[src/rtl/imem_loader.sv]
// Purpose: UART boot loader; assembles a length-prefixed image into 32-bit words for instruction memory, holding the core in reset until done.
// Latency: byte valid 2 sync cycles + 9.5 bit periods after a start edge; imem_we/done/err register one cycle after that byte valid.
// Backpressure: none; the UART line cannot be stalled. Optional checksum byte is compiled in with `define LOADER_CHECKSUM_EN.
module imem_loader #(
   parameter int CLKS_PER_BIT = 868,
   parameter int ADDR_W       = 8,
   parameter int IMEM_WORDS   = 256
) (
   input  logic              clk,
   input  logic              rst_n,
   input  logic              uart_rx,
   output logic              imem_we,
   output logic [ADDR_W-1:0] imem_addr,
   output logic [31:0]       imem_wdata,
   output logic              core_rst_n,
   output logic              busy,
   output logic              done,
   output logic              err
);

   localparam int                CNT_W    = $clog2(CLKS_PER_BIT);
   localparam logic [CNT_W-1:0]  CNT_FULL = CNT_W'(CLKS_PER_BIT - 1);
   localparam logic [CNT_W-1:0]  CNT_HALF = CNT_W'(CLKS_PER_BIT / 2 - 1);
   localparam logic [16:0]       MAX_N    = 17'(IMEM_WORDS);

   // ---------------- UART receiver ----------------
   typedef enum logic [1:0] {RX_IDLE, RX_START, RX_DATA, RX_STOP} rx_st_t;

   rx_st_t           rx_st_q;
   logic             rx_s1_q, rx_s2_q, rx_s3_q;
   logic [CNT_W-1:0] rx_cnt_q;
   logic [2:0]       rx_bit_q;
   logic [7:0]       rx_shift_q;

   logic start_edge, rx_start, stop_sample, byte_vld, frame_err;
   logic [7:0] rx_byte;

   assign start_edge  = rx_s3_q & ~rx_s2_q;
   assign rx_start    = (rx_st_q == RX_IDLE) & start_edge;
   assign stop_sample = (rx_st_q == RX_STOP) && (rx_cnt_q == CNT_FULL);
   assign byte_vld    = stop_sample & rx_s2_q;
   assign frame_err   = stop_sample & ~rx_s2_q;
   assign rx_byte     = rx_shift_q;

   // Two-stage synchronizer plus one delayed copy for falling-edge detection.
   always_ff @(posedge clk or negedge rst_n) begin
      if (!rst_n) begin
         rx_s1_q <= 1'b1;
         rx_s2_q <= 1'b1;
         rx_s3_q <= 1'b1;
      end else begin
         rx_s1_q <= uart_rx;
         rx_s2_q <= rx_s1_q;
         rx_s3_q <= rx_s2_q;
      end
   end

   // Bit-timing state machine: half-bit start re-check, then mid-bit sampling of data and stop.
   always_ff @(posedge clk or negedge rst_n) begin
      if (!rst_n) begin
         rx_st_q    <= RX_IDLE;
         rx_cnt_q   <= '0;
         rx_bit_q   <= '0;
         rx_shift_q <= '0;
      end else begin
         case (rx_st_q)
            RX_IDLE: begin
               rx_cnt_q <= '0;
               if (start_edge) rx_st_q <= RX_START;
            end
            RX_START: begin
               if (rx_cnt_q == CNT_HALF) begin
                  rx_cnt_q <= '0;
                  rx_bit_q <= '0;
                  // Line back high at half-bit: a glitch, not a start bit.
                  rx_st_q  <= rx_s2_q ? RX_IDLE : RX_DATA;
               end else begin
                  rx_cnt_q <= rx_cnt_q + CNT_W'(1);
               end
            end
            RX_DATA: begin
               if (rx_cnt_q == CNT_FULL) begin
                  rx_cnt_q   <= '0;
                  rx_shift_q <= {rx_s2_q, rx_shift_q[7:1]};
                  if (rx_bit_q == 3'd7) rx_st_q <= RX_STOP;
                  else                  rx_bit_q <= rx_bit_q + 3'd1;
               end else begin
                  rx_cnt_q <= rx_cnt_q + CNT_W'(1);
               end
            end
            RX_STOP: begin
               if (rx_cnt_q == CNT_FULL) begin
                  rx_cnt_q <= '0;
                  // Return to idle at mid-stop so a zero-gap next start edge is caught.
                  rx_st_q  <= RX_IDLE;
               end else begin
                  rx_cnt_q <= rx_cnt_q + CNT_W'(1);
               end
            end
            default: rx_st_q <= RX_IDLE;
         endcase
      end
   end

   // ---------------- Loader FSM ----------------
   typedef enum logic [2:0] {
      S_IDLE, S_LEN_LO, S_LEN_HI, S_DATA,
`ifdef LOADER_CHECKSUM_EN
      S_CHK,
`endif
      S_DONE, S_ERROR
   } st_t;

   st_t               st_q;
   logic [7:0]        len_lo_q;
   logic [15:0]       words_left_q;
   logic [1:0]        bcnt_q;
   logic              inc_q;
   logic              imem_we_q;
   logic [ADDR_W-1:0] imem_addr_q;
   logic [31:0]       imem_wdata_q;
   logic              core_rst_n_q, busy_q, done_q, err_q;
`ifdef LOADER_CHECKSUM_EN
   logic [7:0]        chk_q;
`endif

   logic [15:0] n_full;
   assign n_full = {rx_byte, len_lo_q};

   // Image parser with registered outputs; DONE and ERROR are left only by rst_n.
   always_ff @(posedge clk or negedge rst_n) begin
      if (!rst_n) begin
         st_q         <= S_IDLE;
         len_lo_q     <= '0;
         words_left_q <= '0;
         bcnt_q       <= '0;
         inc_q        <= 1'b0;
         imem_we_q    <= 1'b0;
         imem_addr_q  <= '0;
         imem_wdata_q <= '0;
         core_rst_n_q <= 1'b0;
         busy_q       <= 1'b0;
         done_q       <= 1'b0;
         err_q        <= 1'b0;
`ifdef LOADER_CHECKSUM_EN
         chk_q        <= '0;
`endif
      end else begin
         imem_we_q <= 1'b0;
         // Advance the word index only after the write cycle so addr is stable during imem_we.
         if (inc_q) begin
            imem_addr_q <= imem_addr_q + ADDR_W'(1);
            inc_q       <= 1'b0;
         end
         case (st_q)
            S_IDLE: begin
               if (rx_start) begin
                  st_q   <= S_LEN_LO;
                  busy_q <= 1'b1;
               end
            end
            S_LEN_LO: begin
               if (frame_err) begin
                  st_q <= S_ERROR; err_q <= 1'b1; busy_q <= 1'b0;
               end else if (byte_vld) begin
                  len_lo_q <= rx_byte;
`ifdef LOADER_CHECKSUM_EN
                  chk_q    <= rx_byte;
`endif
                  st_q     <= S_LEN_HI;
               end
            end
            S_LEN_HI: begin
               if (frame_err) begin
                  st_q <= S_ERROR; err_q <= 1'b1; busy_q <= 1'b0;
               end else if (byte_vld) begin
`ifdef LOADER_CHECKSUM_EN
                  chk_q <= chk_q ^ rx_byte;
`endif
                  if (n_full == 16'd0) begin
`ifdef LOADER_CHECKSUM_EN
                     st_q <= S_CHK;
`else
                     st_q <= S_DONE; done_q <= 1'b1; core_rst_n_q <= 1'b1; busy_q <= 1'b0;
`endif
                  end else if ({1'b0, n_full} > MAX_N) begin
                     st_q <= S_ERROR; err_q <= 1'b1; busy_q <= 1'b0;
                  end else begin
                     words_left_q <= n_full;
                     bcnt_q       <= '0;
                     st_q         <= S_DATA;
                  end
               end
            end
            S_DATA: begin
               if (frame_err) begin
                  st_q <= S_ERROR; err_q <= 1'b1; busy_q <= 1'b0;
               end else if (byte_vld) begin
`ifdef LOADER_CHECKSUM_EN
                  chk_q <= chk_q ^ rx_byte;
`endif
                  imem_wdata_q[{bcnt_q, 3'b000} +: 8] <= rx_byte;
                  bcnt_q <= bcnt_q + 2'd1;
                  if (bcnt_q == 2'd3) begin
                     imem_we_q <= 1'b1;
                     if (words_left_q == 16'd1) begin
`ifdef LOADER_CHECKSUM_EN
                        st_q <= S_CHK;
`else
                        st_q <= S_DONE; done_q <= 1'b1; core_rst_n_q <= 1'b1; busy_q <= 1'b0;
`endif
                     end else begin
                        words_left_q <= words_left_q - 16'd1;
                        inc_q        <= 1'b1;
                     end
                  end
               end
            end
`ifdef LOADER_CHECKSUM_EN
            S_CHK: begin
               if (frame_err || (byte_vld && (rx_byte != chk_q))) begin
                  st_q <= S_ERROR; err_q <= 1'b1; busy_q <= 1'b0;
               end else if (byte_vld) begin
                  st_q <= S_DONE; done_q <= 1'b1; core_rst_n_q <= 1'b1; busy_q <= 1'b0;
               end
            end
`endif
            S_DONE:  st_q <= S_DONE;
            S_ERROR: st_q <= S_ERROR;
            default: st_q <= S_ERROR;
         endcase
      end
   end

   assign imem_we    = imem_we_q;
   assign imem_addr  = imem_addr_q;
   assign imem_wdata = imem_wdata_q;
   assign core_rst_n = core_rst_n_q;
   assign busy       = busy_q;
   assign done       = done_q;
   assign err        = err_q;

endmodule

[config.mk]
export PLATFORM = ihp-sg13g2
export DESIGN_NAME = imem_loader
export DESIGN_NICKNAME = d
export VERILOG_FILES = /design/src/rtl/imem_loader.sv
export SDC_FILE = /design/constraint.sdc
export NUM_CORES = 1
export LEC_CHECK = 0
export BUFFER_PORTS_ARGS = -buffer_cell sg13g2_buf_2
export CORE_AREA = 18 18 154 130
export CTS_CLUSTER_DIAMETER = 30
export DETAILED_ROUTE_END_ITERATION = 6
export DIE_AREA = 0 0 172 148
export PLACE_DENSITY = 0.85
export SLEW_MARGIN = 5
export SYNTH_ARGS = -nofsm -noshare
export SYNTH_HDL_FRONTEND = slang
export SYNTH_SLANG_ARGS = --single-unit
[constraint.sdc]
create_clock -name clk -period 2.4 [get_ports clk]
set_input_delay 0.12 -clock clk [delete_from_list [all_inputs] [get_ports clk]]
set_output_delay 0.12 -clock clk [all_outputs]
set_load 0.005 [all_outputs]
[ihp-sg13g2_excerpts/config.mk]
# Excerpt of ihp-sg13g2/config.mk
# The design's config.mk overrides what is set with ?=.
export DONT_USE_CELLS += \
sg13g2_lgcp_1 \
sg13g2_sighold \
sg13g2_slgcp_1 \
sg13g2_dfrbp_2
export CORE_MARGIN ?= 17.5
export PLACE_DENSITY ?= 0.65
export MIN_ROUTING_LAYER    ?= Metal2
export MAX_ROUTING_LAYER    ?= Metal5
[ihp-sg13g2_excerpts/tech.lef]
# Excerpt of ihp-sg13g2/lef/sg13g2_tech.lef
LAYER Metal1
  TYPE ROUTING ;
  DIRECTION HORIZONTAL ;
  PITCH 0.42 ;
  WIDTH 0.16 ;
END Metal1
LAYER Metal2
  TYPE ROUTING ;
  DIRECTION VERTICAL ;
  PITCH 0.48 ;
  WIDTH 0.20 ;
END Metal2
LAYER Metal3
  TYPE ROUTING ;
  DIRECTION HORIZONTAL ;
  PITCH 0.42 ;
  WIDTH 0.20 ;
END Metal3
LAYER Metal4
  TYPE ROUTING ;
  DIRECTION VERTICAL ;
  PITCH 0.48 ;
  WIDTH 0.20 ;
END Metal4
LAYER Metal5
  TYPE ROUTING ;
  DIRECTION HORIZONTAL ;
  PITCH 0.42 ;
  WIDTH 0.20 ;
END Metal5
# Excerpt of ihp-sg13g2/lef/sg13g2_stdcell.lef
SITE CoreSite
  CLASS CORE ;
  SIZE 0.48 BY 3.78 ;
END CoreSite
[ihp-sg13g2_excerpts/setRC.tcl]
# Excerpt of ihp-sg13g2/setRC.tcl
# Resistance in kohm and capacitance in pF, per um of wire. Final timing uses extracted values instead.
set_layer_rc -layer Metal2 -resistance 2.53519E-03 -capacitance 1.69121E-04
set_layer_rc -layer Metal3 -resistance 1.54329E-03 -capacitance 1.82832E-04
set_layer_rc -layer Metal4 -resistance 6.31424E-04 -capacitance 1.66454E-04
set_layer_rc -layer Metal5 -resistance 6.84051E-04 -capacitance 8.57431E-05
set_wire_rc -signal -resistance 2.07259E-03 -capacitance 1.73072E-04
set_wire_rc -clock -resistance 2.48603E-03 -capacitance 1.44812E-04
[ihp-sg13g2_excerpts/cells.lib]
/* An excerpt, not the whole library; the values are those that the flow read. It holds, for a
   selection of cell families, the type with the most instances after synthesis of run 1. Some cells
   of the worst setup path after synthesis of run 1 are included. Delay tables are given for some
   arcs of that path, cut to the rows and columns near its slews and loads. Of an arc's conditions,
   only those that set its delay on the path are kept. The other tables are samples, cut to their
   first index points. Everything else is left out. */
/* ihp-sg13g2/lib/sg13g2_stdcell_typ_1p20V_25C.lib */
library (sg13g2_stdcell_typ_1p20V_25C) {
  delay_model : table_lookup;
  capacitive_load_unit (1,pf);
  leakage_power_unit : "1pW";
  time_unit : "1ns";
  voltage_unit : "1V";
  input_threshold_pct_fall : 50;
  input_threshold_pct_rise : 50;
  nom_temperature : 25;
  nom_voltage : 1.2;
  output_threshold_pct_fall : 50;
  output_threshold_pct_rise : 50;
  slew_lower_threshold_pct_fall : 20;
  slew_lower_threshold_pct_rise : 20;
  slew_upper_threshold_pct_fall : 80;
  slew_upper_threshold_pct_rise : 80;
  operating_conditions (sg13g2_stdcell_typ_1p20V_25C) {
    process : 1;
    temperature : 25;
    voltage : 1.2;
  }
  lu_table_template (TIMING_DELAY_7x7ds1) {
    variable_1 : input_net_transition;
    variable_2 : total_output_net_capacitance;
  }
  power_lut_template (passive_POWER_7x1ds1) {
    variable_1 : input_transition_time;
  }
  cell (sg13g2_a21o_1) {
    area : 12.7008;
    pin (X) {
      direction : "output";
      function : "((A1*A2)+B1)";
      timing () {
        related_pin : "A2";
        timing_sense : positive_unate;
        timing_type : combinational;
        when : "!B1";
        cell_fall (TIMING_DELAY_7x7ds1) {
          index_1 ("0.0186, 0.0966, 0.174");
          index_2 ("0.001, 0.0234");
          values ( \
            "0.100553, 0.165033", \
            "0.131804, 0.196942", \
            "0.153553, 0.220067" \
          );
        }
      }
    }
    pin (A1) {
      direction : "input";
      capacitance : 0.00271758;
      rise_capacitance : 0.00270998;
      fall_capacitance : 0.00272519;
    }
    pin (A2) {
      direction : "input";
      capacitance : 0.00280734;
      rise_capacitance : 0.00285139;
      fall_capacitance : 0.00276328;
    }
    pin (B1) {
      direction : "input";
      capacitance : 0.00263163;
      rise_capacitance : 0.00269596;
      fall_capacitance : 0.00256731;
    }
  }
  cell (sg13g2_a21oi_1) {
    area : 9.072;
    cell_leakage_power : 114.477;
    pin (Y) {
      direction : "output";
      function : "!((A1*A2)+B1)";
    }
    pin (A1) {
      direction : "input";
      capacitance : 0.00301392;
      rise_capacitance : 0.00298592;
      fall_capacitance : 0.00304192;
    }
    pin (A2) {
      direction : "input";
      capacitance : 0.00304949;
      rise_capacitance : 0.00309582;
      fall_capacitance : 0.00300316;
    }
    pin (B1) {
      direction : "input";
      capacitance : 0.00287829;
      rise_capacitance : 0.0029488;
      fall_capacitance : 0.00280779;
    }
  }
  cell (sg13g2_a21oi_2) {
    area : 14.5152;
    pin (Y) {
      direction : "output";
      function : "!((A1*A2)+B1)";
      timing () {
        related_pin : "A2";
        timing_sense : negative_unate;
        timing_type : combinational;
        cell_rise (TIMING_DELAY_7x7ds1) {
          index_1 ("0.0186, 0.0966, 0.174");
          index_2 ("0.001, 0.0468, 0.078");
          values ( \
            "0.0509954, 0.185723, 0.276053", \
            "0.0785486, 0.218856, 0.309313", \
            "0.0945351, 0.246691, 0.338073" \
          );
        }
      }
    }
    pin (A1) {
      direction : "input";
      capacitance : 0.00581304;
      rise_capacitance : 0.00575811;
      fall_capacitance : 0.00586796;
    }
    pin (A2) {
      direction : "input";
      capacitance : 0.00608028;
      rise_capacitance : 0.00617136;
      fall_capacitance : 0.0059892;
    }
    pin (B1) {
      direction : "input";
      capacitance : 0.00564011;
      rise_capacitance : 0.00578165;
      fall_capacitance : 0.00549856;
    }
  }
  cell (sg13g2_buf_2) {
    area : 9.072;
    pin (X) {
      direction : "output";
      function : "A";
      timing () {
        related_pin : "A";
        timing_sense : positive_unate;
        timing_type : combinational;
        cell_fall (TIMING_DELAY_7x7ds1) {
          index_1 ("0.0186, 0.0966");
          index_2 ("0.001, 0.0468");
          values ( \
            "0.0610477, 0.122568", \
            "0.0973287, 0.160149" \
          );
        }
      }
    }
    pin (A) {
      direction : "input";
      capacitance : 0.00261926;
      rise_capacitance : 0.002663;
      fall_capacitance : 0.00257552;
    }
  }
  cell (sg13g2_dfrbpq_1) {
    area : 48.9888;
    cell_leakage_power : 510.516;
    pin (Q) {
      direction : "output";
      function : "IQ";
      timing () {
        related_pin : "CLK";
        timing_sense : non_unate;
        timing_type : rising_edge;
        cell_fall (TIMING_DELAY_7x7ds1) {
          index_1 ("0.0186, 0.0966");
          index_2 ("0.001, 0.0234");
          values ( \
            "0.154285, 0.209118", \
            "0.191894, 0.246853" \
          );
        }
      }
    }
    pin (CLK) {
      direction : "input";
      capacitance : 0.00276968;
      rise_capacitance : 0.00296935;
      fall_capacitance : 0.00253673;
      internal_power () {
        rise_power (passive_POWER_7x1ds1) {
          index_1 ("0.0186, 0.0966");
          values ( \
            "0.0110468, 0.0106605" \
          );
        }
      }
    }
    pin (D) {
      direction : "input";
      capacitance : 0.00141962;
      rise_capacitance : 0.00140953;
      fall_capacitance : 0.00142972;
    }
    pin (RESET_B) {
      direction : "input";
      capacitance : 0.00508666;
      rise_capacitance : 0.00509659;
      fall_capacitance : 0.00507838;
    }
    ff (IQ,IQN) {
      clear : "RESET_B'";
      clocked_on : "CLK";
      next_state : "D";
    }
  }
  cell (sg13g2_mux2_1) {
    area : 18.144;
    cell_leakage_power : 246.339;
    pin (X) {
      direction : "output";
      function : "(!S*A0)+(S*A1)";
    }
    pin (A0) {
      direction : "input";
      capacitance : 0.00278055;
      rise_capacitance : 0.00282301;
      fall_capacitance : 0.00273808;
    }
    pin (A1) {
      direction : "input";
      capacitance : 0.00288461;
      rise_capacitance : 0.0029269;
      fall_capacitance : 0.00284232;
    }
    pin (S) {
      direction : "input";
      capacitance : 0.00505031;
      rise_capacitance : 0.00509659;
      fall_capacitance : 0.00500403;
    }
  }
  cell (sg13g2_nand2_1) {
    area : 7.2576;
    pin (Y) {
      direction : "output";
      function : "!(A*B)";
      timing () {
        related_pin : "A";
        timing_sense : negative_unate;
        timing_type : combinational;
        cell_fall (TIMING_DELAY_7x7ds1) {
          index_1 ("0.0186, 0.0966, 0.174");
          index_2 ("0.001, 0.0234");
          values ( \
            "0.0301493, 0.124142", \
            "0.0529312, 0.165599", \
            "0.0657727, 0.201198" \
          );
        }
      }
    }
    pin (A) {
      direction : "input";
      capacitance : 0.00288593;
      rise_capacitance : 0.00292764;
      fall_capacitance : 0.00284422;
    }
    pin (B) {
      direction : "input";
      capacitance : 0.00297812;
      rise_capacitance : 0.00309603;
      fall_capacitance : 0.0028602;
    }
  }
  cell (sg13g2_nor2_1) {
    area : 7.2576;
    cell_leakage_power : 82.9235;
    pin (Y) {
      direction : "output";
      function : "!(A+B)";
    }
    pin (A) {
      direction : "input";
      capacitance : 0.00304068;
      rise_capacitance : 0.00301218;
      fall_capacitance : 0.00306918;
    }
    pin (B) {
      direction : "input";
      capacitance : 0.00291906;
      rise_capacitance : 0.00299277;
      fall_capacitance : 0.00284534;
    }
  }
  cell (sg13g2_o21ai_1) {
    area : 9.072;
    cell_leakage_power : 126.64;
    pin (Y) {
      direction : "output";
      function : "!((A1+A2)*B1)";
    }
    pin (A1) {
      direction : "input";
      capacitance : 0.00337155;
      rise_capacitance : 0.00346418;
      fall_capacitance : 0.00327892;
    }
    pin (A2) {
      direction : "input";
      capacitance : 0.0033406;
      rise_capacitance : 0.00352754;
      fall_capacitance : 0.00315366;
    }
    pin (B1) {
      direction : "input";
      capacitance : 0.00320963;
      rise_capacitance : 0.00329962;
      fall_capacitance : 0.00311964;
    }
  }
  cell (sg13g2_or3_1) {
    area : 12.7008;
    pin (X) {
      direction : "output";
      function : "(A+B+C)";
      timing () {
        related_pin : "B";
        timing_sense : positive_unate;
        timing_type : combinational;
        cell_fall (TIMING_DELAY_7x7ds1) {
          index_1 ("0.0186, 0.0966, 0.174");
          index_2 ("0.001, 0.0234");
          values ( \
            "0.128107, 0.203094", \
            "0.156272, 0.231527", \
            "0.177169, 0.254006" \
          );
        }
      }
    }
    pin (A) {
      direction : "input";
      capacitance : 0.00259423;
      rise_capacitance : 0.00260481;
      fall_capacitance : 0.00258366;
    }
    pin (B) {
      direction : "input";
      capacitance : 0.00252763;
      rise_capacitance : 0.00256438;
      fall_capacitance : 0.00249088;
    }
    pin (C) {
      direction : "input";
      capacitance : 0.00240308;
      rise_capacitance : 0.00249939;
      fall_capacitance : 0.00230678;
    }
  }
  cell (sg13g2_or4_1) {
    area : 14.5152;
    pin (X) {
      direction : "output";
      function : "(A+B+C+D)";
      timing () {
        related_pin : "D";
        timing_sense : positive_unate;
        timing_type : combinational;
        cell_fall (TIMING_DELAY_7x7ds1) {
          index_1 ("0.0186, 0.0966");
          index_2 ("0.001, 0.0234");
          values ( \
            "0.140717, 0.227439", \
            "0.166576, 0.253652" \
          );
        }
      }
    }
    pin (A) {
      direction : "input";
      capacitance : 0.00258785;
      rise_capacitance : 0.00260102;
      fall_capacitance : 0.00257468;
    }
    pin (B) {
      direction : "input";
      capacitance : 0.00249715;
      rise_capacitance : 0.00253225;
      fall_capacitance : 0.00246206;
    }
    pin (C) {
      direction : "input";
      capacitance : 0.00246439;
      rise_capacitance : 0.00251537;
      fall_capacitance : 0.00241342;
    }
    pin (D) {
      direction : "input";
      capacitance : 0.00238229;
      rise_capacitance : 0.00248657;
      fall_capacitance : 0.00227801;
    }
  }
}
# Yosys cells after proc, flatten, opt, wreduce, memory -nomap -nowiden
# Index checks and enable logic that the tools add are counted.
word_totals:
  mem_bits_rw: 0
  memories: 0
  romBits: 0
  output_inout_bits: 45
  in_bits: 3
  reg_bits: 100
  latch_bits: 0
op_classes:
  magnitude_cmp: 1
  n_mul: 0
  n_addsub: 6
  bitwise: 6
  muxes: 77
  n_reduce_logical: 21
  shifts: 2
  div_mod_pow: 0
  n_eq_ne: 39
op_table:
  columns: ["op", "n"]
  rows:
  - ["16-bit two-way mux", 8]
  - ["3-bit two-way mux", 14]
  - ["2-bit inequality test (second input constant)", 17]
  - ["32-bit bitwise mux", 1]
  - ["16-bit one-hot mux with 2 select lines", 1]
  - ["8-bit by 7-bit variable shift with 32-bit output (first input constant)", 1]
  - ["8-bit by 7-bit variable part select with 32-bit output", 1]
  - ["1-bit two-way mux", 31]
  - ["10-bit one-hot mux with 3 select lines", 1]
  - ["2-bit two-way mux", 12]
  - ["3-bit inequality test (second input constant)", 7]
  - ["10-bit two-way mux", 2]
  - ["16-bit by 1-bit == test with 1-bit output (second input constant)", 1]
  - ["16-bit by 9-bit > comparator with 1-bit output (second input constant)", 1]
  - ["16-bit zero test", 1]
  - ["8-bit AND reduction", 2]
  - ["16-bit by 1-bit subtractor with 16-bit output (second input constant)", 1]
  - ["3-bit one-hot mux with 5 select lines", 1]
  - ["10-bit by 1-bit adder with 10-bit output (second input constant)", 1]
  - ["10-bit == test (second input constant)", 1]
  - ["10-bit by 9-bit == test with 1-bit output (second input constant)", 1]
  - ["5-bit AND reduction", 2]
  - ["9-bit AND reduction", 1]
  - ["8-bit by 1-bit adder with 8-bit output (second input constant)", 1]
  - ["other kinds (28)", 42]

# Longest topological paths before layout
# Gate-level depths: netlist of run 1.
depth:
  depth_word: 6
  depth_mapped: 8
  depth_no_buf: 6

# Worst setup path after synthesis of run 1
# No wires, ideal clock.
synth_timing:
  kind: "register to register"
  start: "register rx_shift_q[6], in the netlist rx_byte[6]"
  end: "register words_left_q[9]"
  t_arrival_ns: 1.251
  n_path_buf: 2
  required_time_ns: 2.281
  setup_slack_ns: 1.030
  stages_incl_launch_ff: 9
  period_less_slack_ns: 1.370
  setup_ns: 0.119
  cell_sequence: "dfrbpq_1 -> buf_2 -> or4_1 -> or3_1 -> or4_1 -> a21oi_2 -> buf_4 -> nand2_1 -> a21o_1"
synth_via:
  elab_chain_cells: 3
synth_lines:
  columns: ["item", "line_no", "source"]
  rows:
  - ["start, declared", "33", "logic [7:0] rx_shift_q;"]
  - ["start signal, assigned", "84", "rx_shift_q <= {rx_s2_q, rx_shift_q[7:1]};"]
  - ["16-bit by 9-bit > comparator with 1-bit output or 16-bit zero test (tied branches)", "186, 180", null]
  - ["2-bit inequality test (no line)", null, null]
  - ["9-bit AND reduction (no line) *", null, null]
  - ["end signal, assigned", "189", "words_left_q <= n_full;"]
  - ["end signal, assigned", "213", "words_left_q <= words_left_q - 16'd1;"]
  - ["end, declared", "116", "logic [15:0] words_left_q;"]
# Mark *: on every way between the ends. The rest lies on a longest branch, timed or not.
# A chain may end at the register's enable or synchronous reset.

# Worst setup path after layout of run 1
layout_timing:
  start: "register rx_cnt_q[6]"
  end: "register imem_wdata_q[21], in the netlist imem_wdata[21]"
layout_via:
  elab_chain_cells: 5
layout_lines:
  columns: ["item", "line_no", "source"]
  rows:
  - ["start, declared", "31", "logic [CNT_W-1:0] rx_cnt_q;"]
  - ["start signal, assigned", "78", "rx_cnt_q <= rx_cnt_q + CNT_W'(1);"]
  - ["start signal, assigned", "88", "rx_cnt_q <= rx_cnt_q + CNT_W'(1);"]
  - ["start signal, assigned", "97", "rx_cnt_q <= rx_cnt_q + CNT_W'(1);"]
  - ["10-bit == test *", "40", "assign stop_sample = (rx_st_q == RX_STOP) && (rx_cnt_q == CNT_FULL);"]
  - ["1-bit logical AND *", "40", null]
  - ["1-bit AND", "42", "assign frame_err = stop_sample & ~rx_s2_q;"]
  - ["1-bit NOT (no line)", null, null]
  - ["3-bit AND reduction (no line) *", null, null]
  - ["end signal, assigned by index", "202", "imem_wdata_q[{bcnt_q, 3'b000} +: 8] <= rx_byte;"]
  - ["end, declared", "121", "logic [31:0] imem_wdata_q;"]
# Marks and branches as above.

# The excerpt's cells in the synthesized netlist of run 1
synth_cells_by_type:
  columns: ["lib_cell", "n", "total_area_um2"]
  rows:
  - ["dfrbpq_1", 100, 4898.9]
  - ["mux2_1", 49, 889.1]
  - ["o21ai_1", 35, 317.5]
  - ["a21oi_1", 33, 299.4]
  - ["nor2_1", 29, 210.5]
  - ["nand2_1", 28, 203.2]
  - ["buf_2", 8, 72.6]
  - ["or4_1", 3, 43.5]
  - ["or3_1", 3, 38.1]
  - ["a21o_1", 2, 25.4]
  - ["a21oi_2", 1, 14.5]
  - ["other types (21)", 174, 1698.1]
  - ["all cells", 465, 8710.7]

# Slew, load and delay along the worst setup path after synthesis of run 1
# No wires, ideal clock.
synth_launch:
  kind: "register to register"
  launch_clock_arrival_ns: 0.0000
synth_arcs:
  columns: ["lib_cell", "pins", "edges", "in_slew_ns", "fanout", "load_cap_pF", "arc_delay_ns", "out_arrival_ns"]
  rows:
  - ["dfrbpq_1", "CLK->Q", "rise->fall", 0.0000, 1, 0.0026, 0.1492, 0.1492]
  - ["buf_2", "A->X", "fall->fall", 0.0190, 9, 0.0253, 0.0939, 0.2431]
  - ["or4_1", "A->X", "fall->fall", 0.0509, 3, 0.0084, 0.2259, 0.4690]
  - ["or3_1", "B->X", "fall->fall", 0.0594, 4, 0.0109, 0.1761, 0.6451]
  - ["or4_1", "D->X", "fall->fall", 0.0580, 2, 0.0088, 0.1842, 0.8293]
  - ["a21oi_2", "A2->Y", "fall->rise", 0.0607, 6, 0.0179, 0.1168, 0.9461]
  - ["buf_4", "A->X", "rise->rise", 0.1271, 10, 0.0307, 0.1492, 1.0952]
  - ["nand2_1", "A->Y", "rise->fall", 0.0513, 1, 0.0028, 0.0477, 1.1430]
  - ["a21o_1", "A2->X", "fall->fall", 0.0351, 1, 0.0014, 0.1084, 1.2514]
synth_capture:
  t_arrival_ns: 1.2514
  required_time_ns: 2.2811
  setup_slack_ns: 1.0298

==> impl_metrics.csv, run 1 <==
group,metric,value,unit
global_routing,grt_max_degree,17,
detailed_routing,ant_nets,0,
die,die_area,25500,um^2
sta,max_freq,530,MHz
global_routing,antenna_found_initial,0,
critical_path,cp_data_arrival_time,2.10,ns
sta,maxSlewViolCount,0,
critical_path,worstSetupStartpoint,"rx_cnt_q[6]$_DFF_PN0_",
yosys,syn_avg_cell_area,18.7,um^2
detailed_routing,remaining_drc_errors,0,
detailed_routing,drtIter0Drc,256,
detailed_routing,routed_wl,15100,um
power,power,0.00368,W
placement,place_area,9160,um^2
power,irDropWorstVdd,4.14,mV
detailed_routing,routed_via_density,6.69,
clock_tree,cts_inserted_buffers,17,
status,status,"finished, violations left",
clock_tree,cts.repair.resized,0,
yosys,yosysWarnings,1,
yosys,syn_area,8710,um^2
critical_path,crit_required,2.62,ns
sta,slew_headroom,81.3,%
die,die_h,148,um
placement,port_buffers,47,
yosys,ys_seq_area_share,56.2,%
global_routing,gr-usage-all-layers,8.41,%
sta,period_needed,1.89,ns
worst_hold_path,holdCritPathClass,"primary input to asynchronous set/reset pin",
placement,pre_cts_slack,0.570,ns
flow_run,maxCapViolCount,0,
clock_tree,cts_root_buf,"buf_4",
clock_tree,clk_pin_slew,0.04,ns
detailed_routing,routed-via-count,3680,
sta,finalHoldViolCount,0,
detailed_routing,firstDrtPassIters,4,
yosys,synth_compound_area_share,8.33,%
finish,syn2layout_area_growth,10.6,%
yosys,synth-simple-area-share,18.0,%
status,violations,"max-fanout violations",
sta,timing.setup.tns,0,ns
critical_path,critical_path.max_fanout,8,
die,tap_cells,0,
die,rows,29,
critical_path,worstSetupStartpointType,"flip-flop",
die,core,14800,um^2
sta,fin_crit_sh,78.7,%
detailed_routing,wl_per_cell,27.5,um
clock_tree,post-cts-setup-buffers,0,
yosys,postSynthCellCount,465,
yosys,synth_nets,468,
finish,design_area,9630,um^2
sta,rsz0062_at_grt,"no",
sta,drv_fanout,1,
clock_tree,cts_tree,"built",
sta,worst_pin_slew,0.468,ns
clock_tree,clk_latency,0.34,ns
global_routing,first_global_vias,3824,
finish,drive_above_1_share,12.5,%
sta,setup_viol_count_final,0,
yosys,synth_comb_area_leader,"simple AND/OR/NAND/NOR gates",
power,leakage,388,nW
global_routing,overflow,0,
global_routing,grt_pass1_wl,24700,um
placement,gp_congestion,0.518,
finish,final_net_count,543,
sta,worst_slack,0.512,ns
finish,n_antenna_cell,0,
clock_tree,cts-htree-levels,4,
clock_tree,clk_path_buf_depth,2,
power,powerDensity,382,nW/um^2
critical_path,end_kind,"flip-flop",
sta,clock_skew,0.00886,ns
die,top_level_ports,48,
yosys,synth.distinct_cells,32,
yosys,synth_seq_cells,100,
yosys,synthMuxAreaShare,10.2,%
critical_path,r2r-start,"rx_cnt_q[6]$_DFF_PN0_",
placement,dp_hpwl,11300,um
critical_path,crit_type,"flip-flop to flip-flop",
yosys,synth_xor_area_share,2.67,%
clock_tree,clock-sinks,100,
die,initial_core_util,58.7,%
die,die_x,172,um
-- what timing repair did --
item,CTS,global route
endpoints found under the hold margin,1,0
endpoints found under the setup margin,0,0
hold buffers,1,0
-- cell type report --
class / count / area [um^2]
clock buffers: 17 / 392
clock inverters: 12 / 65.3
fillers: 683 / 5210
inverters: 19 / 103
multi-input cells: 310 / 3410
flip-flops and latches: 100 / 4900
repair buffers: 92 / 762
-- critical path, cell delays in order, from the launching register on --
cell	delay [ns]
dfrbpq_1	0.22
nand2_1	0.09
nor4_2	0.26
nand3_1	0.22
nor3_1	0.29
nand3_1	0.45
mux2_1	0.23
-- Yosys cell counts, drive strengths merged --
cell type	number	area, um^2
a21o	2	25.4
a21oi	34	314
a221oi	1	14.5
a22oi	5	54.2
and2	10	90.7
and3	2	25.4
and4	2	29.0
buf	36	298
dfrbpq	100	4900
inv	19	103
mux2	49	889
nand2	28	203
nand2b	10	90.7
nand3	22	200
nand3b	5	63.5
nand4	9	98.0
nor2	29	210
nor2b	7	67.1
nor3	17	161
nor4	17	207
o21ai	35	318
or2	4	36.3
or3	3	38.1
or4	3	43.5
xnor2	9	131
xor2	7	102
-- path summary, 6_finish.rpt --
path,end,slack [ns],cells past startpoint
worst max register to register,imem_wdata[21]$_DFFE_PN0P_,0.51,6
worst max-delay path,imem_wdata[21]$_DFFE_PN0P_,0.51,6
worst min register to register,rx_s2_q$_DFF_PN1_,0.20,0
min in group clk,rx_s2_q$_DFF_PN1_,0.20,0
worst min-delay path,words_left_q[15]$_DFFE_PN0P_,0.04,1
max in group asynchronous,rx_cnt_q[6]$_DFF_PN0_,1.67,4
-- where the power goes --
part / internal [W] / switching (W)
clock: 0.000518 / 0.000407
combinational: 0.000129 / 0.000230
sequential: 0.00235 / 0.0000490
total: 0.00300 / 0.000686
-- stage by stage --
| step | hold WS, ns | utilization, % | instances |
|---|---|---|---|
| 2_1_floorplan | 0.171 | - | 465 |
| 3_3_place_gp | 0.188 | 61.7 | 520 |
| 3_5_place_dp | 0.192 | 61.7 | 520 |
| 4_1_cts | 0.0279 | 64.9 | 550 |
| 5_1_grt | 0.0177 | 64.9 | 550 |
| 6_report | 0.0356 | 64.9 | 550 |
-- state kept, by name (all words and copies together), names as in the netlist --
register	cells
bcnt_q	2
busy	1
done	1
err	1
imem_addr	8
imem_wdata	32
imem_we	1
inc_q	1
len_lo_q	8
rx_bit_q	3
rx_byte	8
rx_cnt_q	10
rx_s1_q	1
rx_s2_q	1
rx_s3_q	1
rx_st_q	2
st_q	3
words_left_q	16
-- cell families (layout without fill, tap and decap cells) --
logic type      count (synthesis)  in the layout
simple gates                  168            168
flops                         100            100
compound gates                 77             77
buf+inv                        55            140
mux                            49             49
xor+xnor                       16             16
-- per-layer routing --
metal	wire length, um	global-route usage (%)	vias up	part of all wire, %
Metal3	7220	13.9	85	48
Metal4	531	0.0178	2	3.5
Metal5	3	0	-	0.020
Metal1	-	-	1861	-
Metal2	7380	20.3	1732	49
-- cell usage in the layout (no fill, tap or decap), types with 2 or more instances in the layout --
cell type / count
nor3_1: 16
or2_1: 4
nand4_1: 9
inv_1: 31
nor2_1: 29
nand3_1: 22
xnor2_1: 9
o21ai_1: 35
or3_1: 3
nand2b_1: 10
or4_1: 3
a21oi_1: 33
dfrbpq_1: 100
nor4_1: 15
and4_1: 2
buf_8: 16
a21o_1: 2
and2_1: 10
a22oi_1: 5
and3_1: 2
nor2b_1: 6
buf_2: 47
xor2_1: 7
nand2_1: 28
mux2_1: 49
nor4_2: 2
nand3b_1: 5
buf_1: 44
Power figures use the tool's default switching activity.
==> run 2, diff against run 1 <==
--- a/config.mk
+++ b/config.mk
@@ -6,11 +6,11 @@
 export NUM_CORES = 1
 export LEC_CHECK = 0
 export BUFFER_PORTS_ARGS = -buffer_cell sg13g2_buf_2
-export CORE_AREA = 18 18 154 130
+export CORE_AREA = 18 18 163 137
 export CTS_CLUSTER_DIAMETER = 30
 export DETAILED_ROUTE_END_ITERATION = 6
-export DIE_AREA = 0 0 172 148
-export PLACE_DENSITY = 0.85
+export DIE_AREA = 0 0 181 155
+export PLACE_DENSITY = 0.79
 export SLEW_MARGIN = 5
 export SYNTH_ARGS = -nofsm -noshare
 export SYNTH_HDL_FRONTEND = slang
==> constraint.sdc (replaced) <==
create_clock -name clk -period 1.5 [get_ports clk]
set_input_delay 0.075 -clock clk [delete_from_list [all_inputs] [get_ports clk]]
set_output_delay 0.075 -clock clk [all_outputs]
set_load 0.005 [all_outputs]
==> impl_metrics.csv, run 2 (synthesis gave the netlist of run 1 again) <==
group,metric,value,unit
status,status,"finished, violations left",
status,violations,"max-fanout violations",
critical_path,crit_required,1.67,ns
die,die_h,155,um
clock_tree,clk_path_buf_depth,2,
power,leakage,486,nW
detailed_routing,wl_per_cell,27.2,um
detailed_routing,routed_wl,15900,um
detailed_routing,wl_metal4,570,um
global_routing,grt_pass1_wl,25000,um
critical_path,reg2reg_to,"imem_wdata[2]$_DFFE_PN0P_",
critical_path,reg2reg_depth,6,
sta,finalHoldViolCount,0,
power,powerDensity,668,nW/um^2
sta,period_needed,1.46,ns
finish,multiInputGateArea,3450,um^2
detailed_routing,ant_nets,0,
detailed_routing,firstDrtPassIters,4,
critical_path,end_kind,"flip-flop",
critical_path,worstSetupStartpoint,"rx_cnt_q[9]$_DFF_PN0_",
critical_path,crit_end,"imem_wdata[2]$_DFFE_PN0P_",
die,rows,31,
clock_tree,cts_tree,"built",
critical_path,critical_path.max_fanout,8,
global_routing,antenna_found_initial,0,
clock_tree,cts_inserted_buffers,17,
placement,gp_congestion,0.521,
sta,maxSlewViolCount,0,
global_routing,gr-usage-all-layers,7.73,%
power,power,0.00690,W
detailed_routing,metal2_length,7580,um
clock_tree,clock-sinks,100,
critical_path,reg2reg_slack,0.04,ns
finish,drive_above_1_share,14.7,%
critical_path,cp_slowest_stage_delay,0.28,ns
finish,final_net_count,577,
clock_tree,clk_pin_slew,0.03,ns
finish,largest_reg_flops,32,
detailed_routing,routed_via_density,6.52,
die,die_area,28100,um^2
finish,final_common_cell,"dfrbpq_1",
finish,syn2layout_area_growth,18.5,%
die,top_level_ports,48,
sta,fin_crit_sh,97.3,%
clock_tree,clk_latency,0.30,ns
detailed_routing,drtIter0Drc,295,
finish,fillers,818,
flow_run,maxCapViolCount,0,
global_routing,overflow,0,
global_routing,grt_max_degree,17,
critical_path,cp_slowest_cell,"and3_2",
clock_tree,cts-htree-levels,4,
sta,drv_fanout,1,
finish,regArea,4900,um^2
finish,layout_common_cells,"dfrbpq_1 (98), buf_1 (69), buf_2 (53)",
sta,clock_skew,0.00562,ns
die,tap_cells,0,
sta,worst_pin_slew,0.275,ns
critical_path,worstSetupStartpointType,"flip-flop",
die,core,16900,um^2
sta,slew_headroom,89.0,%
critical_path,r2r-start,"rx_cnt_q[9]$_DFF_PN0_",
sta,max_freq,685,MHz
detailed_routing,remaining_drc_errors,0,
die,initial_core_util,51.5,%
worst_hold_path,holdCritPathClass,"flip-flop to flip-flop",
sta,whs,0.199,ns
placement,dp_hpwl,11700,um
clock_tree,cts_root_buf,"buf_8",
power,irDropWorstVdd,8.80,mV
finish,n_antenna_cell,0,
critical_path,critical_path.cell_chain,"nand2b_1 > nor4_2 > nand3_1 > nor3_2 > and3_2 > mux2_1",
critical_path,crit_type,"flip-flop to flip-flop",
critical_path,cp_data_arrival_time,1.63,ns
sta,setup_viol_count_final,0,
placement,port_buffers,47,
die,die_x,181,um
detailed_routing,routed-via-count,3808,
global_routing,first_global_vias,3883,
detailed_routing,route.metal3.wl,7690,um
[run 2: cell count changes in the layout (fill, tap and decap cells not counted), moves of 6 or more]
cell	change
buf_1	+25
buf_16	+16
buf_2	+6
buf_8	-14
[run 2: through the flow]
step	util (%)	instance area, um^2	worst slack (ns)	TNS (ns)	std cells
4_1_cts	60.3	10200	0.00341	0	574
6_report	61.0	10300	0.0398	0	584
3_5_place_dp	55.3	9360	-0.126	-1.83	544
2_1_floorplan	-	8710	0.130	0	465
3_3_place_gp	55.3	9360	-0.0509	-0.402	544
5_1_grt	61.0	10300	-0.0348	-0.497	584
[run 2: metal layers]
metal	vias to the layer above	share of wire [%]	global-route usage, %
Metal1	1929	-	-
Metal2	1753	48	18.4
Metal3	120	48	13.1
Metal4	6	3.6	0.0982
Metal5	-	0.18	0
[run 2: critical path: cells and delay by family (launching register included)]
| family | cells | cell delay [ns] |
|---|---|---|
| simple gates | 5 | 0.95 |
| flops | 1 | 0.20 |
| mux | 1 | 0.19 |
[run 2: how the worst min path moves through the flow]
| stage | start | to | cells after the start |
|---|---|---|---|
| finish | rx_s1_q$_DFF_PN1_ | rx_s2_q$_DFF_PN1_ | 0 |
| global route | rx_s1_q$_DFF_PN1_ | rx_s2_q$_DFF_PN1_ | 0 |
| CTS | rst_n | imem_wdata[4]$_DFFE_PN0P_ | 2 |
| detailed placement | uart_rx | rx_s1_q$_DFF_PN1_ | 2 |
| global placement | rx_s1_q$_DFF_PN1_ | rx_s2_q$_DFF_PN1_ | 0 |
| floorplan | uart_rx | rx_s1_q$_DFF_PN1_ | 1 |
[run 2: report_power, final]
part           internal, W  switching, W
Clock              0.00162      0.000801
Combinational     0.000232      0.000400
Sequential         0.00377     0.0000764
Total              0.00562       0.00128
[run 2: final cells by class]
| type | count | share of cell area, % |
|---|---|---|
| multi-input cells | 310 | 33.4 |
| flip-flops and latches | 100 | 47.5 |
| inverters | 19 | 1.00 |
| clock buffers | 17 | 7.26 |
| repair buffers | 126 | 10.2 |
| clock inverters | 12 | 0.633 |
[run 2: repair_timing]
item | in CTS | in global routing
gates cloned | 0 | 0
resized for setup | 3 | 7
pin swaps | 0 | 9
hold endpoints to repair | 1 | 0
setup buffers | 0 | 10
endpoints found under the setup margin | 32 | 45
hold buffers | 1 | 0
==> run 3, diff against run 2 <==
--- a/config.mk
+++ b/config.mk
@@ -10,6 +10,7 @@
 export CTS_CLUSTER_DIAMETER = 30
 export DETAILED_ROUTE_END_ITERATION = 6
 export DIE_AREA = 0 0 181 155
+export GPL_TIMING_DRIVEN = 0
 export PLACE_DENSITY = 0.79
 export SLEW_MARGIN = 5
 export SYNTH_ARGS = -nofsm -noshare
==> impl_metrics.csv, run 3 (synthesis gave the netlist of run 1 again) <==
group,metric,value,unit
power,seqPwrFrac,54.9,%
finish,final_net_count,614,
finish,n_antenna_cell,0,
placement,place_area,9430,um^2
clock_tree,clock-sinks,100,
die,rows,31,
sta,drv_fanout,1,
global_routing,first_global_vias,4082,
global_routing,antenna_found_initial,0,
sta,worst_slack,0.0246,ns
sta,period_needed,1.48,ns
clock_tree,cts_inserted_buffers,17,
critical_path,crit_required,1.66,ns
clock_tree,clk_path_buf_depth,2,
die,top_level_ports,48,
finish,design_area,10900,um^2
sta,maxSlewViolCount,0,
critical_path,critical_path.max_fanout,6,
die,die_area,28100,um^2
die,die_x,181,um
clock_tree,cts_root_buf,"buf_8",
placement,dpl.cell_count,552,
sta,finalHoldViolCount,0,
finish,largest_reg_flops,32,
global_routing,grt_pass1_wl,27400,um
detailed_routing,firstDrtPassIters,5,
power,leakage,468,nW
sta,worst_pin_slew,0.322,ns
status,violations,"max-fanout violations",
die,die_h,155,um
critical_path,cp_data_arrival_time,1.64,ns
finish,drive_above_1_share,20.3,%
power,powerDensity,642,nW/um^2
sta,clock_skew,0.00899,ns
detailed_routing,routed_wl,18000,um
sta,whs,0.125,ns
finish,fin_cells,621,
clock_tree,cts_tree,"built",
clock_tree,clk_pin_slew,0.03,ns
detailed_routing,wl_per_cell,29.1,um
placement,pre_cts_slack,-0.387,ns
sta,setup_viol_count_final,0,
sta,timing.setup.tns,0,ns
power,p_sw,0.00135,W
worst_hold_path,holdCritPathClass,"primary input to asynchronous set/reset pin",
power,p_comb_share,10.1,%
sta,rsz0062_at_grt,"yes",
die,core,16900,um^2
placement,dp_hpwl,12200,um
critical_path,worstSetupStartpointType,"flip-flop",
power,clock_power_share,34.9,%
die,tap_cells,0,
flow_run,maxCapViolCount,0,
sta,slew_headroom,87.2,%
critical_path,crit_type,"flip-flop to flip-flop",
placement,port_buffers,47,
finish,layout_common_cells,"dfrbpq_1 (89), buf_1 (85), buf_2 (59)",
placement,gp_congestion,0.509,
clock_tree,cts-htree-levels,4,
detailed_routing,routed-via-count,4160,
detailed_routing,ant_nets,0,
status,status,"finished, violations left",
power,swShare,19.2,%
finish,fillers,760,
power,p_int,0.00566,W
global_routing,grt_max_degree,17,
power,irDropWorstVdd,14.6,mV
detailed_routing,remaining_drc_errors,0,
die,initial_core_util,51.5,%
detailed_routing,routed_via_density,6.70,
sta,max_freq,678,MHz
finish,syn2layout_area_growth,25.3,%
critical_path,end_kind,"flip-flop",
global_routing,gr-usage-all-layers,8.45,%
sta,fin_crit_sh,98.4,%
detailed_routing,drtIter0Drc,285,
clock_tree,clk_latency,0.30,ns
global_routing,overflow,0,
finish,final_common_cell,"dfrbpq_1",
==> run 3: final cells by class <==
cell class	instances	area [um^2]	share of cell area, %
Buffer	30	298	2.73
Timing Repair Buffer	133	1280	11.7
Multi-Input combinational cell	310	3510	32.1
Inverter	19	103	0.947
Sequential cell	100	4920	45.1
Clock inverter	12	65.3	0.598
Clock buffer	17	749	6.87
==> run 3: critical path, stage by stage, from the launching register on <==
cell      delay, ns
dfrbpq_2       0.22
nand2_2        0.08
nor3_2         0.15
buf_1          0.13
nand4_1        0.22
a21oi_2        0.14
buf_8          0.12
buf_16         0.07
buf_2          0.07
o21ai_1        0.05
a22oi_1        0.09
==> run 3: per-layer routing <==
metal / wire length (um) / track usage (%) / part of all wire (%) / up-vias
Metal5: 3 / 0 / 0.017 / -
Metal4: 1110 / 0.377 / 6.2 / 2
Metal3: 8100 / 13.7 / 45 / 208
Metal2: 8840 / 20.6 / 49 / 1932
Metal1: - / - / - / 2018
==> run 3: power groups by stage <==
stage | Clock [W] | Combinational (W) | Sequential (W)
2_1_floorplan | 0 | 0.000415 | 0.00385
4_1_cts | 0.00246 | 0.000646 | 0.00384
3_3_place_gp | 0 | 0.000544 | 0.00387
5_1_grt | 0.00257 | 0.000779 | 0.00386
6_report | 0.00245 | 0.000708 | 0.00385
3_5_place_dp | 0 | 0.000619 | 0.00387
==> run 3: through the flow <==
step | total power [W] | util (%)
floorplan | 0.00426 | -
global placement | 0.00441 | 54.0
detailed placement | 0.00449 | 55.7
CTS | 0.00695 | 62.6
global route | 0.00721 | 64.5
finish | 0.00700 | 64.5
==> run 3: final timing paths <==
kind	to	startpoint	slack [ns]	depth (start not counted)
setup / recovery	words_left_q[3]$_DFFE_PN0P_	rx_cnt_q[0]$_DFF_PN0_	0.02	10
hold / removal	rx_cnt_q[9]$_DFF_PN0_	rst_n	0.12	2
setup reg to reg	words_left_q[3]$_DFFE_PN0P_	rx_cnt_q[0]$_DFF_PN0_	0.02	10
hold reg to reg	rx_s2_q$_DFF_PN1_	rx_s1_q$_DFF_PN1_	0.19	0
max in group asynchronous	rx_cnt_q[4]$_DFF_PN0_	rst_n	0.79	4
min in group clk	rx_s2_q$_DFF_PN1_	rx_s1_q$_DFF_PN1_	0.19	0
==> run 3: what timing repair did <==
| action | 4_1_cts | 5_1_grt |
|---|---|---|
| endpoints found under the setup margin | 62 | 69 |
| resized for setup | 39 | 35 |
| setup buffers | 25 | 22 |
| cloned | 0 | 0 |
| pin swaps | 10 | 17 |
| hold buffers | 1 | 0 |
| hold endpoints to repair | 1 | 0 |
